## src/rtl/fifo_pkg.sv

```systemverilog
// Shared FIFO pointer helpers: default address width and Gray/binary conversion.
// Callers zero-extend narrower pointers into these and truncate the result back.
package fifo_pkg;

  localparam int FIFO_ADDRSIZE = 4;
  localparam int FIFO_MAXW     = 32;

  function automatic logic [FIFO_MAXW-1:0] bin2gray(input logic [FIFO_MAXW-1:0] b);
    return (b >> 1) ^ b;
  endfunction

  // Prefix-XOR from the MSB down; zero-extended upper bits leave the low bits exact.
  function automatic logic [FIFO_MAXW-1:0] gray2bin(input logic [FIFO_MAXW-1:0] g);
    logic [FIFO_MAXW-1:0] b;
    b[FIFO_MAXW-1] = g[FIFO_MAXW-1];
    for (int i = FIFO_MAXW - 2; i >= 0; i--) begin
      b[i] = b[i+1] ^ g[i];
    end
    return b;
  endfunction

endpackage

```

## src/rtl/rptr_empty_cnt.sv

```systemverilog
// Async-FIFO read-side pointer, empty/almost-empty flags, occupancy and sticky underflow.
// All outputs registered, one rclk of latency; reads while empty are refused and flagged.
module rptr_empty_cnt
  import fifo_pkg::*;
#(
  parameter int ADDRSIZE  = FIFO_ADDRSIZE,
  parameter int AE_THRESH = 2
) (
  input  logic                rclk,
  input  logic                rrst_n,
  input  logic                rinc,
  input  logic [ADDRSIZE:0]   rq2_wptr,
  output logic [ADDRSIZE:0]   rptr,
  output logic [ADDRSIZE-1:0] raddr,
  output logic                rempty,
  output logic                ralmost_empty,
  output logic [ADDRSIZE:0]   rcount,
  output logic                runderflow
);

  typedef logic [ADDRSIZE:0] ptr_t;

  localparam ptr_t AE_LIMIT = ptr_t'(AE_THRESH);

  ptr_t rbin;
  ptr_t rbinnext;
  ptr_t rgraynext;
  ptr_t wbin;
  ptr_t rcount_next;
  logic rd_en;
  logic rempty_next;
  logic ralmost_next;
  logic runderflow_next;

  assign raddr = rbin[ADDRSIZE-1:0];

  // Flags are derived from the post-read pointer and the current sync'd write pointer,
  // so a read and a write-pointer update on the same cycle are both accounted for.
  always_comb begin
    rd_en           = rinc & ~rempty;
    rbinnext        = rbin + ptr_t'(rd_en);
    rgraynext       = ptr_t'(bin2gray(FIFO_MAXW'(rbinnext)));
    wbin            = ptr_t'(gray2bin(FIFO_MAXW'(rq2_wptr)));
    rcount_next     = wbin - rbinnext;
    rempty_next     = (rgraynext == rq2_wptr);
    ralmost_next    = (rcount_next <= AE_LIMIT);
    runderflow_next = runderflow | (rinc & rempty);
  end

  always_ff @(posedge rclk or negedge rrst_n) begin
    if (!rrst_n) begin
      rbin          <= '0;
      rptr          <= '0;
      rempty        <= 1'b1;
      ralmost_empty <= 1'b1;
      rcount        <= '0;
      runderflow    <= 1'b0;
    end else begin
      rbin          <= rbinnext;
      rptr          <= rgraynext;
      rempty        <= rempty_next;
      ralmost_empty <= ralmost_next;
      rcount        <= rcount_next;
      runderflow    <= runderflow_next;
    end
  end

endmodule

```

## config.mk

```make
export PLATFORM = ihp-sg13g2
export DESIGN_NAME = rptr_empty_cnt
export DESIGN_NICKNAME = d
export VERILOG_FILES = /design/src/rtl/fifo_pkg.sv /design/src/rtl/rptr_empty_cnt.sv
export SDC_FILE = /design/constraint.sdc
export NUM_CORES = 1
export LEC_CHECK = 0
export ABC_AREA = 1
export BUFFER_PORTS_ARGS = -buffer_cell sg13g2_buf_2
export CAP_MARGIN = 20
export CORE_MARGIN = 22
export CORE_UTILIZATION = 35
export DETAILED_ROUTE_END_ITERATION = 6
export PLACE_DENSITY_LB_ADDON = 0.2
export REMOVE_ABC_BUFFERS = 1
export SETUP_SLACK_MARGIN = 0.3
export SLEW_MARGIN = 20
export SYNTH_ARGS = -nofsm -noshare
export SYNTH_HDL_FRONTEND = slang
export SYNTH_SLANG_ARGS = --single-unit
export TNS_END_PERCENT = 10
```

## constraint.sdc

```tcl
create_clock -name rclk -period 3 [get_ports rclk]
set_clock_uncertainty 0.2 [all_clocks]
set_input_delay 0.6 -clock rclk [delete_from_list [all_inputs] [get_ports rclk]]
set_output_delay 0.6 -clock rclk [all_outputs]
set_load 0.01 [all_outputs]
```

; ---- Word level (Yosys, flattened, before mapping)
; Cells that the tools add are included.
[totals]
out_inout_bits = 17
regBits = 18
[op_classes]
n_eq_ne = 1
bitwise = 9
n_lt_le_gt_ge = 1
n_addsub = 2
[op_table]
columns = op, n
row1 = $add A5 B1 Y5, 1
row2 = $eq A5 B5 Y1, 1
row3 = $le A5 B2 Y1 const B, 1
row4 = $sub A5 B5 Y5, 1
row5 = $xor A4 B5 Y5, 1
row6 = $xor A1 B1 Y1, 4
row7 = $and A1 B1 Y1, 2
row8 = $not A1 Y1, 1
row9 = $or A1 B1 Y1, 1

; ---- Depth between registers and ports, before layout
; Gate-level depths: netlist of run 1.
[logic_depth]
word_depth = 6
depth_mapped = 17

; ---- Least setup slack after synthesis of run 1
; Ideal clock, no wire load.
[synth_path]
path_type = input to register
from = input rinc
to = register ralmost_empty
arrival_time_ns = 1.474
path_slack_ns = 1.207
cell_stages = 16
cell_sequence = inv_2 > nor3_2 > inv_2 > nor2_2 > inv_2 > nor2_2 > inv_2 > nand2_1 > xnor2_1 > nand2_2 > nand2_2 > nand2_2 > nand2_1 > nand2_1 > nand2_1 > nand2_1
[synth_via]
elab_chain_len = 4
[synth_rtl]
columns = element, line
row1 = "start, declared", rptr_empty_cnt.sv:11  ; input logic rinc,
row2 = $and A1 B1 Y1, rptr_empty_cnt.sv:40  ; rd_en = rinc & ~rempty;
row3 = $add A5 B1 Y5, rptr_empty_cnt.sv:41  ; rbinnext = rbin + ptr_t'(rd_en);
row4 = $sub A5 B5 Y5, rptr_empty_cnt.sv:44  ; rcount_next = wbin - rbinnext;
row5 = $le A5 B2 Y1, rptr_empty_cnt.sv:46  ; ralmost_next = (rcount_next <= AE_LIMIT);
row6 = "end signal, assigned", rptr_empty_cnt.sv:62  ; ralmost_empty <= ralmost_next;
row7 = "end, declared", rptr_empty_cnt.sv:16  ; output logic ralmost_empty,
; Every way passes these cells.

; ---- Worst setup path in the final report of run 1
[layout_path]
from = input rq2_wptr[4]
to = register ralmost_empty
[layout_via]
elab_chain_len = 6
[layout_rtl]
columns = element, line
row1 = "start, declared", rptr_empty_cnt.sv:12  ; input logic [ADDRSIZE:0] rq2_wptr,
row2 = $xor A1 B1 Y1 (4 in a row), fifo_pkg.sv:17  ; b[i] = b[i+1] ^ g[i];
row3 = $sub A5 B5 Y5 (*), rptr_empty_cnt.sv:44
row4 = $le A5 B2 Y1 (*), rptr_empty_cnt.sv:46
; Mark *: on every way between the ends. The rest lies on a longest branch, timed or not.

==> impl_metrics.py, run 1 <==
metrics = {
    "routing": {
        "drt-vias-per-instance": 4.61,
        "drt_first_iter_violations": 27,
        "ant_nets": 0,
        "routed-via-count": 631,
        "average_wire_per_cell_in_the_routed_design_um": 19.2,
        "route.detailed.drc": 0,
        "drt_wl_total_um": 2630,
        "drt_pass1_iterations": 4,
    },
    "floorplan": {
        "floorplan.die_area_um2": 12800,
        "ios": 25,
        "core.rowCount": 18,
        "core_area_um2": 4670,
        "dieWidth_um": 113,
        "initial_utilization_pct": 35.6,
        "num_tap_cells": 0,
        "chipHeight_um": 113,
    },
    "synth": {
        "synth_cell_types": 17,
        "synth.ff_latch_count": 17,
        "syn_area_per_cell_um2": 16.2,
        "netlist_area_before_placement_um2": 1660,
        "synth_sequential_area_ratio_pct": 50.1,
        "yosys_warnings": 1,
        "synthesis.instances": 103,
    },
    "timing": {
        "hold_viol": 0,
        "maxSlewHeadroom_pct": 91.6,
        "drv_fanout": 0,
        "tns_ns": 0,
        "max_clock_freq_mhz": 548,
        "post-route-min-period_ns": 1.82,
        "setup_violating_endpoint_count_in_the_final_report": 0,
        "final-max-slew-violation-count": 0,
        "timing_worst_slew_pin_value_ns": 0.211,
        "rsz0062_at_grt": "no",
        "post-route-period-util_pct": 60.8,
    },
    "finish": {
        "fillCellCount": 306,
        "utilization_pct": 41.9,
        "mostFrequentLayoutCell": "buf_2",
        "layout-drive-gt1-share_pct": 38.7,
        "diodes": 0,
        "area_delta_synth_final_pct": 17.7,
        "final_net_count": 144,
        "mostFrequentLayoutCells": "buf_2, dfrbpq_1, inv_1, nand2_1",
    },
    "clock_network": {
        "cts.sink_count": 17,
        "cts_hold_buffers": 0,
        "cts_tree": "done",
        "post-cts-setup-buffers": 0,
        "clock_latency_ns": 0.18,
        "cts-buffers-inserted": 5,
        "clkTransAtPathRegs_ns": 0.05,
        "clock_tree.htree_level_count": 2,
        "maximum_count_of_clock_buffers_along_a_single_path": 2,
        "clk_root_buffer_cell": "buf_2",
        "cts.repair.resized": 0,
    },
    "setup_path": {
        "crit_path_start_kind": "input pin",
        "criticalPathCategory": "input pin to flip-flop",
        "end_kind": "flip-flop",
        "cp.arrival_ns": 1.69,
        "worst-endpoint-required_ns": 2.86,
        "cp_max_fo": 4,
    },
    "global_route": {
        "grt_util_all_layers_pct": 3.06,
        "grt_pass1_vias": 714,
        "grt-ovfl-total": 0,
        "number_of_antenna_violations_at_the_first_check_in_global_routing": 0,
        "grt_first_pass_wirelength_um": 4210,
        "grt_start_max_net_pins": 9,
    },
    "placement": {
        "detailedPlacementHpwl_um": 2250,
        "port-buffer-count": 24,
        "gp_routability_congestion": 0.475,
    },
    "pwr": {
        "power_density_nw_per_um2": 506,
        "power.static_leakage_uw": 0.176,
        "worst_ir_drop_vdd_mv": 3.24,
    },
    "outcome": {
        "outcome": "complete, no violations",
    },
    "worst_hold_path": {
        "min-delay-path-class": "flip-flop to flip-flop",
    },
    "run": {
        "cap_viol_max_count": 0,
    },
}
## layer usage
layer | GRT usage (%) | part of all wire (%) | routed length [um] | up-vias
Metal2 | 8.15 | 57 | 1500 | 241
Metal3 | 4.57 | 43 | 1130 | 2
Metal4 | 0 | 0.076 | 2 | 0
Metal5 | 0 | 0 | 0 | -
Metal1 | - | - | - | 388
## logic make-up (layout without fill, tap and decap cells)
group,after synthesis,after routing,synth area share (%)
flops,17,17,50.1
xor+xnor,18,18,15.7
compound gates,2,2,1.31
simple gates,46,46,25.1
buf+inv,20,54,7.85
## critical path, cell delays in order
cell and delay (ns):
buf_2 0.09, inv_4 0.03, nand2_2 0.04, nand2_2 0.08
xnor2_1 0.13, nand2_2 0.08, nand3_1 0.06, nand3_1 0.11
nand2_1 0.07, nand2_2 0.06, nand2_2 0.04, nand2_2 0.06
nand2_2 0.04, nand2_1 0.05, nand2_1 0.04, nand2_1 0.08
nand2_1 0.04
## through the flow
step                      area [um^2]  total power, uW  hold slack, ns  std cells  worst slack (ns)
after floorplan                  1660              780          0.0911        103              1.21
after global placement           1900              921          0.0740        129             0.988
after detailed placement         1900              924          0.0820        129             0.979
after CTS                        1960             1010          0.0960        137              1.17
after global routing             1960             1070           0.112        137              1.04
final                            1960              990          0.0910        137              1.18
## power by group
group          total (uW)  internal, uW  switching, uW
Sequential            491           462           28.7
Combinational         416           187            228
Clock                83.4          36.0           47.3
## final timing paths
path                                 startpoint  slack, ns                       to  cells past startpoint
min in group asynchronous                rrst_n       0.43        rptr[2]$_DFF_PN0_                      1
min reg2reg                runderflow$_DFF_PN0_       0.09     runderflow$_DFF_PN0_                      1
max                                 rq2_wptr[4]       1.18  ralmost_empty$_DFF_PN1_                     17
max in group asynchronous                rrst_n       1.89      rcount[1]$_DFF_PN0_                      2
min                        runderflow$_DFF_PN0_       0.09     runderflow$_DFF_PN0_                      1
max reg2reg                   rbin[0]$_DFF_PN0_       1.47  ralmost_empty$_DFF_PN1_                     15
## synth_stat cells
| library cell | count | area [um^2] |
|---|---|---|
| nand2_2 | 12 | 131 |
| nand2_1 | 15 | 109 |
| dfrbpq_1 | 17 | 833 |
| nor3_2 | 1 | 16.3 |
| inv_2 | 6 | 43.5 |
| nand3_1 | 6 | 54.4 |
| xor2_1 | 6 | 87.1 |
| inv_4 | 2 | 21.8 |
| nor2_1 | 5 | 36.3 |
| inv_1 | 12 | 65.3 |
| xnor2_1 | 12 | 174 |
| nand2b_1 | 2 | 18.1 |
| nand4_1 | 1 | 10.9 |
| nor3_1 | 1 | 9.07 |
| a21oi_1 | 1 | 9.07 |
| a21o_1 | 1 | 12.7 |
| nor2_2 | 3 | 32.7 |
## sequential cells by signal, summed over array words and instances (netlist names)
register and flops:
runderflow 1, rbin 5, rptr 4, rempty 1, rcount 5, ralmost_empty 1
## final cells by class
type                    count  area, um^2  area share (%)
inverters                  20         131            6.67
flip-flops and latches     17         833            42.5
clock buffers               5        45.4            2.32
clock inverters             3        16.3           0.834
repair buffers             26         232            11.9
multi-input cells          66         700            35.8
(Power assumes the default switching activity.)
==> run 2, diff against run 1 <==
--- a/config.mk
+++ b/config.mk
@@ -5,7 +5,7 @@
 export SDC_FILE = /design/constraint.sdc
 export NUM_CORES = 1
 export LEC_CHECK = 0
-export ABC_AREA = 1
+export ABC_AREA = 0
 export BUFFER_PORTS_ARGS = -buffer_cell sg13g2_buf_2
 export CAP_MARGIN = 20
 export CORE_MARGIN = 22
==> constraint.sdc (replaced) <==
create_clock -name rclk -period 1.8 [get_ports rclk]
set_clock_uncertainty 0.2 [all_clocks]
set_input_delay 0.36 -clock rclk [delete_from_list [all_inputs] [get_ports rclk]]
set_output_delay 0.36 -clock rclk [all_outputs]
set_load 0.01 [all_outputs]
==> run 2 against run 1 <==
Effect of this change:
- synthesized cell count is 19% higher
- clock power is 140% higher
- sequential power is 73% higher
- critical path depth is 8 lower
- critical path type unchanged
- final area is 31% higher
- routed wire length is 50% higher
- non-clock buffer count is 33 higher
- global-route usage is 0.87 points higher
- critical endpoint unchanged
- hold slack worse by 0.0049 ns
==> impl_metrics.py, run 2 <==
metrics = {
    "worst_hold_path": {
        "min_path_cells": 1,
        "hold_path_startpoint": "runderflow$_DFF_PN0_",
        "worst_hold_endpoint": "runderflow$_DFF_PN0_",
        "min-delay-path-class": "flip-flop to flip-flop",
    },
    "clock_network": {
        "cts-buffers-inserted": 5,
        "cts_hold_buffers": 0,
        "cts_tree": "done",
        "clk_root_buffer_cell": "buf_4",
        "clock_latency_ns": 0.19,
        "cts.sink_count": 17,
        "clock_tree.htree_level_count": 2,
        "maximum_count_of_clock_buffers_along_a_single_path": 2,
        "clkTransAtPathRegs_ns": 0.04,
    },
    "floorplan": {
        "core_area_um2": 5450,
        "initial_utilization_pct": 37.3,
        "floorplan.die_area_um2": 14400,
        "chipHeight_um": 120,
        "ios": 25,
        "dieWidth_um": 120,
        "num_tap_cells": 0,
        "core.rowCount": 19,
    },
    "setup_path": {
        "end_kind": "flip-flop",
        "reg2reg_from": "rempty$_DFF_PN1_",
        "worst_path_dominant_cell_family": "simple AND/OR/NAND/NOR gates",
        "cp_num_cells": 9,
        "critical_path.slowest_cell": "and4_1",
        "r2r-end": "ralmost_empty$_DFF_PN1_",
        "slowest_delay_ns": 0.19,
        "critPathBufInv": 1,
        "reg2reg_depth": 10,
        "timing.critical_path.cells": "buf_8 > and4_1 > and2_2 > a221oi_1 > o21ai_1 > nand3_1 > mux2_1 > and3_1 > o21ai_1",
        "crit_path_start_kind": "input pin",
        "cp_max_fo": 5,
        "critical-path-top-cell-by-count": "o21ai_1",
        "criticalPathCategory": "input pin to flip-flop",
        "worst-endpoint-required_ns": 1.67,
        "timing.reg2reg.setup_slack_ns": 0.21,
        "cp.arrival_ns": 1.46,
    },
    "timing": {
        "tns_ns": 0,
        "finalHoldWorstSlack_ns": 0.0861,
        "timing_worst_slew_pin_value_ns": 0.202,
        "drv_fanout": 0,
        "setup_violating_endpoint_count_in_the_final_report": 0,
        "max_clock_freq_mhz": 627,
        "maxSlewHeadroom_pct": 91.9,
        "hold_viol": 0,
        "post-route-min-period_ns": 1.60,
        "post-route-period-util_pct": 88.7,
        "final-max-slew-violation-count": 0,
        "rsz0062_at_grt": "yes",
    },
    "global_route": {
        "grt_start_max_net_pins": 9,
        "grt_first_pass_wirelength_um": 6170,
        "grt-ovfl-total": 0,
        "grt_util_all_layers_pct": 3.93,
        "number_of_antenna_violations_at_the_first_check_in_global_routing": 0,
        "grt_pass1_vias": 1041,
    },
    "finish": {
        "largestRegisters": "rbin: 5 flops, rcount: 5 flops, rptr: 4 flops",
        "layout-drive-gt1-share_pct": 24.0,
        "area_delta_synth_final_pct": 25.9,
        "diodes": 0,
        "mostFrequentLayoutCell": "buf_1",
        "final_net_count": 190,
        "fillCellCount": 336,
        "mostFrequentLayoutCells": "buf_1, buf_2, xnor2_1, dfrbpq_1, o21ai_1",
    },
    "routing": {
        "drt-vias-per-instance": 5.41,
        "routed-via-count": 990,
        "drt_pass1_iterations": 4,
        "drt_wl_total_um": 3940,
        "average_wire_per_cell_in_the_routed_design_um": 21.5,
        "ant_nets": 0,
        "route.detailed.drc": 0,
        "drt_first_iter_violations": 100,
    },
    "synth": {
        "synth.largest_area_cell": "dfrbpq_1",
        "netlist_area_before_placement_um2": 2030,
        "synthesis.instances": 123,
        "synth_sequential_area_ratio_pct": 41.0,
        "synth.area.top_cells": "dfrbpq_1, xnor2_1, o21ai_1, xor2_1, nor2_1",
        "yosys_warnings": 1,
        "synth_top_cell_area_share_pct": 41.0,
        "postSynth.topFlopCell": "dfrbpq_1",
        "synth_cell_types": 30,
        "synth.ff_latch_count": 17,
        "yosys-top-cells-count": "xnor2_1, dfrbpq_1, o21ai_1",
        "synthMostInstantiatedCell": "xnor2_1",
        "syn_area_per_cell_um2": 16.5,
    },
    "run": {
        "cap_viol_max_count": 0,
    },
    "pwr": {
        "power_density_nw_per_um2": 805,
        "power.static_leakage_uw": 0.194,
        "worst_ir_drop_vdd_mv": 4.02,
    },
    "outcome": {
        "outcome": "complete, no violations",
    },
    "placement": {
        "detailedPlacementHpwl_um": 3010,
        "port-buffer-count": 24,
        "gp_routability_congestion": 0.484,
    },
}
==> run 2: changes by cell type after synthesis, moves of 5 or more <==
cell	before	now
inv_1	12	5
inv_2	6	1
nand2_1	15	8
nand2_2	12	1
nor2_1	5	11
o21ai_1	0	12
xnor2_1	12	19
==> run 2: cell type report <==
| type | count | area, um^2 | area share (%) |
|---|---|---|---|
| clock buffer | 5 | 72.6 | 2.84 |
| multi-input combinational | 93 | 1060 | 41.3 |
| sequential | 17 | 838 | 32.8 |
| clock inverter | 3 | 16.3 | 0.639 |
| timing repair buffer | 59 | 539 | 21.1 |
| inverter | 6 | 34.5 | 1.35 |
==> run 2: worst register-to-register path, stage by stage (launching register included) <==
cell	delay (ns)
dfrbpq_2	0.20
buf_1	0.07
and2_1	0.10
buf_4	0.10
o21ai_1	0.05
nor2_1	0.06
o21ai_1	0.14
nand3_1	0.17
mux2_1	0.19
and3_1	0.14
o21ai_1	0.05
==> run 2: worst max-delay path by stage <==
stage                           start                      end  slack [ns]
floorplan                        rinc  ralmost_empty$_DFF_PN1_        0.08
global placement          rq2_wptr[3]  ralmost_empty$_DFF_PN1_       -0.03
detailed placement        rq2_wptr[3]  ralmost_empty$_DFF_PN1_       -0.04
CTS                 rbin[0]$_DFF_PN0_  ralmost_empty$_DFF_PN1_        0.26
global route         rempty$_DFF_PN1_  ralmost_empty$_DFF_PN1_        0.15
finish                           rinc  ralmost_empty$_DFF_PN1_        0.20
==> run 2: power by group <==
group	internal (uW)	switching (uW)
clock	107	91.4
sequential	782	68.8
combinational	501	508
total	1390	669
==> run 2: kinds of logic (layout without fill, tap and decap cells) <==
| family | after synthesis | count (layout) | share of synthesized area, % |
|---|---|---|---|
| AND/OR/NAND/NOR | 44 | 44 | 19.6 |
| AO/OA/AOI/OAI | 21 | 21 | 10.4 |
| flip-flops | 17 | 17 | 41.0 |
| buffers and inverters | 13 | 73 | 8.40 |
| XOR/XNOR | 25 | 25 | 17.9 |
| multiplexers | 3 | 3 | 2.68 |
==> run 2: through the flow <==
stage	total power, uW	setup WS [ns]	util (%)	area, um^2	cells
floorplan	1420	0.0815	-	1890	116
global placement	1750	-0.0340	41.8	2280	161
detailed placement	1760	-0.0390	41.8	2280	161
CTS	2050	0.259	46.0	2510	177
global route	2200	0.148	46.9	2560	183
finish	2060	0.204	46.9	2560	183
==> run 2: routing by layer <==
layer	vias to the layer above	routed length, um	track usage [%]
Metal5	-	0	0
Metal4	0	78	0
Metal1	549	-	-
Metal2	422	2220	10.3
Metal3	19	1640	6.02
==> run 2: repair_timing <==
item,CTS,global route
setup endpoints to repair,2,3
setup buffers,8,6
pin swaps,11,3
hold endpoints to repair,0,0
gates resized for setup,11,1
==> run 3, diff against run 2 <==
--- a/config.mk
+++ b/config.mk
@@ -11,10 +11,10 @@
 export CORE_MARGIN = 22
 export CORE_UTILIZATION = 35
 export DETAILED_ROUTE_END_ITERATION = 6
-export PLACE_DENSITY_LB_ADDON = 0.2
+export PLACE_DENSITY = 0.53
 export REMOVE_ABC_BUFFERS = 1
 export SETUP_SLACK_MARGIN = 0.3
-export SLEW_MARGIN = 20
+export SLEW_MARGIN = 10
 export SYNTH_ARGS = -nofsm -noshare
 export SYNTH_HDL_FRONTEND = slang
 export SYNTH_SLANG_ARGS = --single-unit
==> run 3 against run 2 <==
Effect of this change:
- maximum frequency rose by 0.42%
- total power fell by 4.1%
- routed wire length fell by 5.2%
- setup slack improved by 0.0067 ns
- sequential power rose by 0.8%
- utilization fell by 2.3 points
- final area fell by 4.9%
- via count fell by 6.5%
- clock-buffer cell count did not move
- critical endpoint unchanged
- highest routed layer unchanged
==> impl_metrics.py, run 3 (synthesized netlist as in run 2, its figures left out) <==
metrics = {
    "finish": {
        "final_area_um2": 2430,
        "mostFrequentLayoutCells": "buf_2, buf_1, xnor2_1, dfrbpq_1, o21ai_1",
        "utilization_pct": 44.6,
        "fillCellCount": 347,
        "sequential_cell_area_um2": 838,
        "diodes": 0,
        "largestRegisters": "rbin: 5 flops, rcount: 5 flops, rptr: 4 flops",
        "area_of_combinational_cells_with_multiple_inputs_um2": 1030,
        "layout-drive-gt1-share_pct": 23.0,
        "final_net_count": 181,
        "mostFrequentLayoutCell": "buf_2",
        "area_delta_synth_final_pct": 19.7,
    },
    "floorplan": {
        "core_area_um2": 5450,
        "core.rowCount": 19,
        "floorplan.die_area_um2": 14400,
        "initial_utilization_pct": 37.3,
        "num_tap_cells": 0,
        "ios": 25,
        "dieWidth_um": 120,
        "chipHeight_um": 120,
    },
    "timing": {
        "post-route-period-util_pct": 88.3,
        "timing_worst_slew_pin_value_ns": 0.193,
        "tns_ns": 0,
        "drv_fanout": 0,
        "hold_viol": 0,
        "rsz0062_at_grt": "yes",
        "setup_ws_ns": 0.211,
        "max_clock_freq_mhz": 629,
        "maxSlewHeadroom_pct": 92.3,
        "setup_violating_endpoint_count_in_the_final_report": 0,
        "final-max-slew-violation-count": 0,
        "post-route-min-period_ns": 1.59,
    },
    "placement": {
        "placement.cell_area_um2": 2260,
        "dp_worst_setup_slack_ns": -0.00499,
        "gp_routability_congestion": 0.477,
        "detailedPlacementHpwl_um": 3030,
        "port-buffer-count": 24,
    },
    "clock_network": {
        "cts_hold_buffers": 0,
        "clock_tree.htree_level_count": 2,
        "cts_tree": "done",
        "clkTransAtPathRegs_ns": 0.04,
        "maximum_count_of_clock_buffers_along_a_single_path": 2,
        "clk_root_buffer_cell": "buf_4",
        "cts-buffers-inserted": 5,
        "cts.sink_count": 17,
        "clock_latency_ns": 0.18,
    },
    "setup_path": {
        "timing.reg2reg.setup_slack_ns": 0.22,
        "cp.arrival_ns": 1.45,
        "end_kind": "flip-flop",
        "r2r-end": "ralmost_empty$_DFF_PN1_",
        "reg2reg_from": "rbin[0]$_DFF_PN0_",
        "worst-endpoint-required_ns": 1.66,
        "cp_max_fo": 5,
        "reg2reg_depth": 8,
        "criticalPathCategory": "input pin to flip-flop",
        "crit_path_start_kind": "input pin",
    },
    "global_route": {
        "number_of_antenna_violations_at_the_first_check_in_global_routing": 0,
        "grt_util_all_layers_pct": 3.82,
        "grt_start_max_net_pins": 9,
        "grt_pass1_vias": 975,
        "grt-ovfl-total": 0,
        "grt_first_pass_wirelength_um": 6110,
    },
    "pwr": {
        "worst_ir_drop_vdd_mv": 3.60,
        "p_total_uw": 1970,
        "power.static_leakage_uw": 0.200,
        "power_density_nw_per_um2": 812,
    },
    "routing": {
        "drt_first_iter_violations": 93,
        "drt_pass1_iterations": 4,
        "ant_nets": 0,
        "drt_wl_total_um": 3740,
        "routed-via-count": 926,
        "average_wire_per_cell_in_the_routed_design_um": 21.5,
        "drt-vias-per-instance": 5.32,
        "route.detailed.drc": 0,
    },
    "worst_hold_path": {
        "min-delay-path-class": "flip-flop to flip-flop",
        "min_path_cells": 1,
        "worst_hold_endpoint": "runderflow$_DFF_PN0_",
        "hold_path_startpoint": "runderflow$_DFF_PN0_",
    },
    "outcome": {
        "outcome": "complete, no violations",
    },
    "run": {
        "cap_viol_max_count": 0,
    },
}
run 3: cell type report:
type                            count  share of cell area, %
Clock buffer                        5                   2.99
Inverter                            6                   1.42
Timing Repair Buffer               50                   18.1
Clock inverter                      3                  0.672
Sequential cell                    17                   34.5
Multi-Input combinational cell     93                   42.3
run 3: worst max path at each step:
stage,start,endpoint,slack (ns),cells after the start
after floorplan,rinc,ralmost_empty$_DFF_PN1_,0.08,8
after global placement,rq2_wptr[3],ralmost_empty$_DFF_PN1_,-0.03,8
after detailed placement,rq2_wptr[3],ralmost_empty$_DFF_PN1_,-0.005,8
after CTS,rbin[0]$_DFF_PN0_,ralmost_empty$_DFF_PN1_,0.21,8
after global routing,rbin[0]$_DFF_PN0_,ralmost_empty$_DFF_PN1_,0.12,8
final,rinc,ralmost_empty$_DFF_PN1_,0.21,9
run 3: where the power goes:
part,internal (uW),switching (uW)
sequential,782,76.4
combinational,459,462
clock,107,87.7
run 3: worst max-delay path, cell delays in order:
cell,delay (ns)
buf_8,0.05
and4_2,0.20
and2_2,0.12
a221oi_1,0.04
o21ai_1,0.13
nand3_1,0.17
mux2_1,0.19
and3_1,0.14
o21ai_1,0.05
run 3: timing repair:
action,in CTS,in global routing
cloned,0,0
setup endpoints to repair,2,2
resized for setup,7,1
pin swaps,7,2
setup buffers,4,1
run 3: per-layer routing:
| layer | GRT usage [%] | part of all wire (%) | up-vias | wire (um) |
|---|---|---|---|---|
| Metal2 | 10.0 | 57 | 385 | 2130 |
| Metal5 | 0 | 0 | - | 0 |
| Metal1 | - | - | 525 | - |
| Metal3 | 5.79 | 42 | 16 | 1580 |
| Metal4 | 0 | 0.78 | 0 | 29 |
run 3: metrics by stage:
step	cells	hold slack (ns)
3_3_place_gp	161	0.0716
6_report	174	0.0844
2_1_floorplan	116	0.0911
5_1_grt	174	0.109
4_1_cts	173	0.0886
3_5_place_dp	161	0.0777
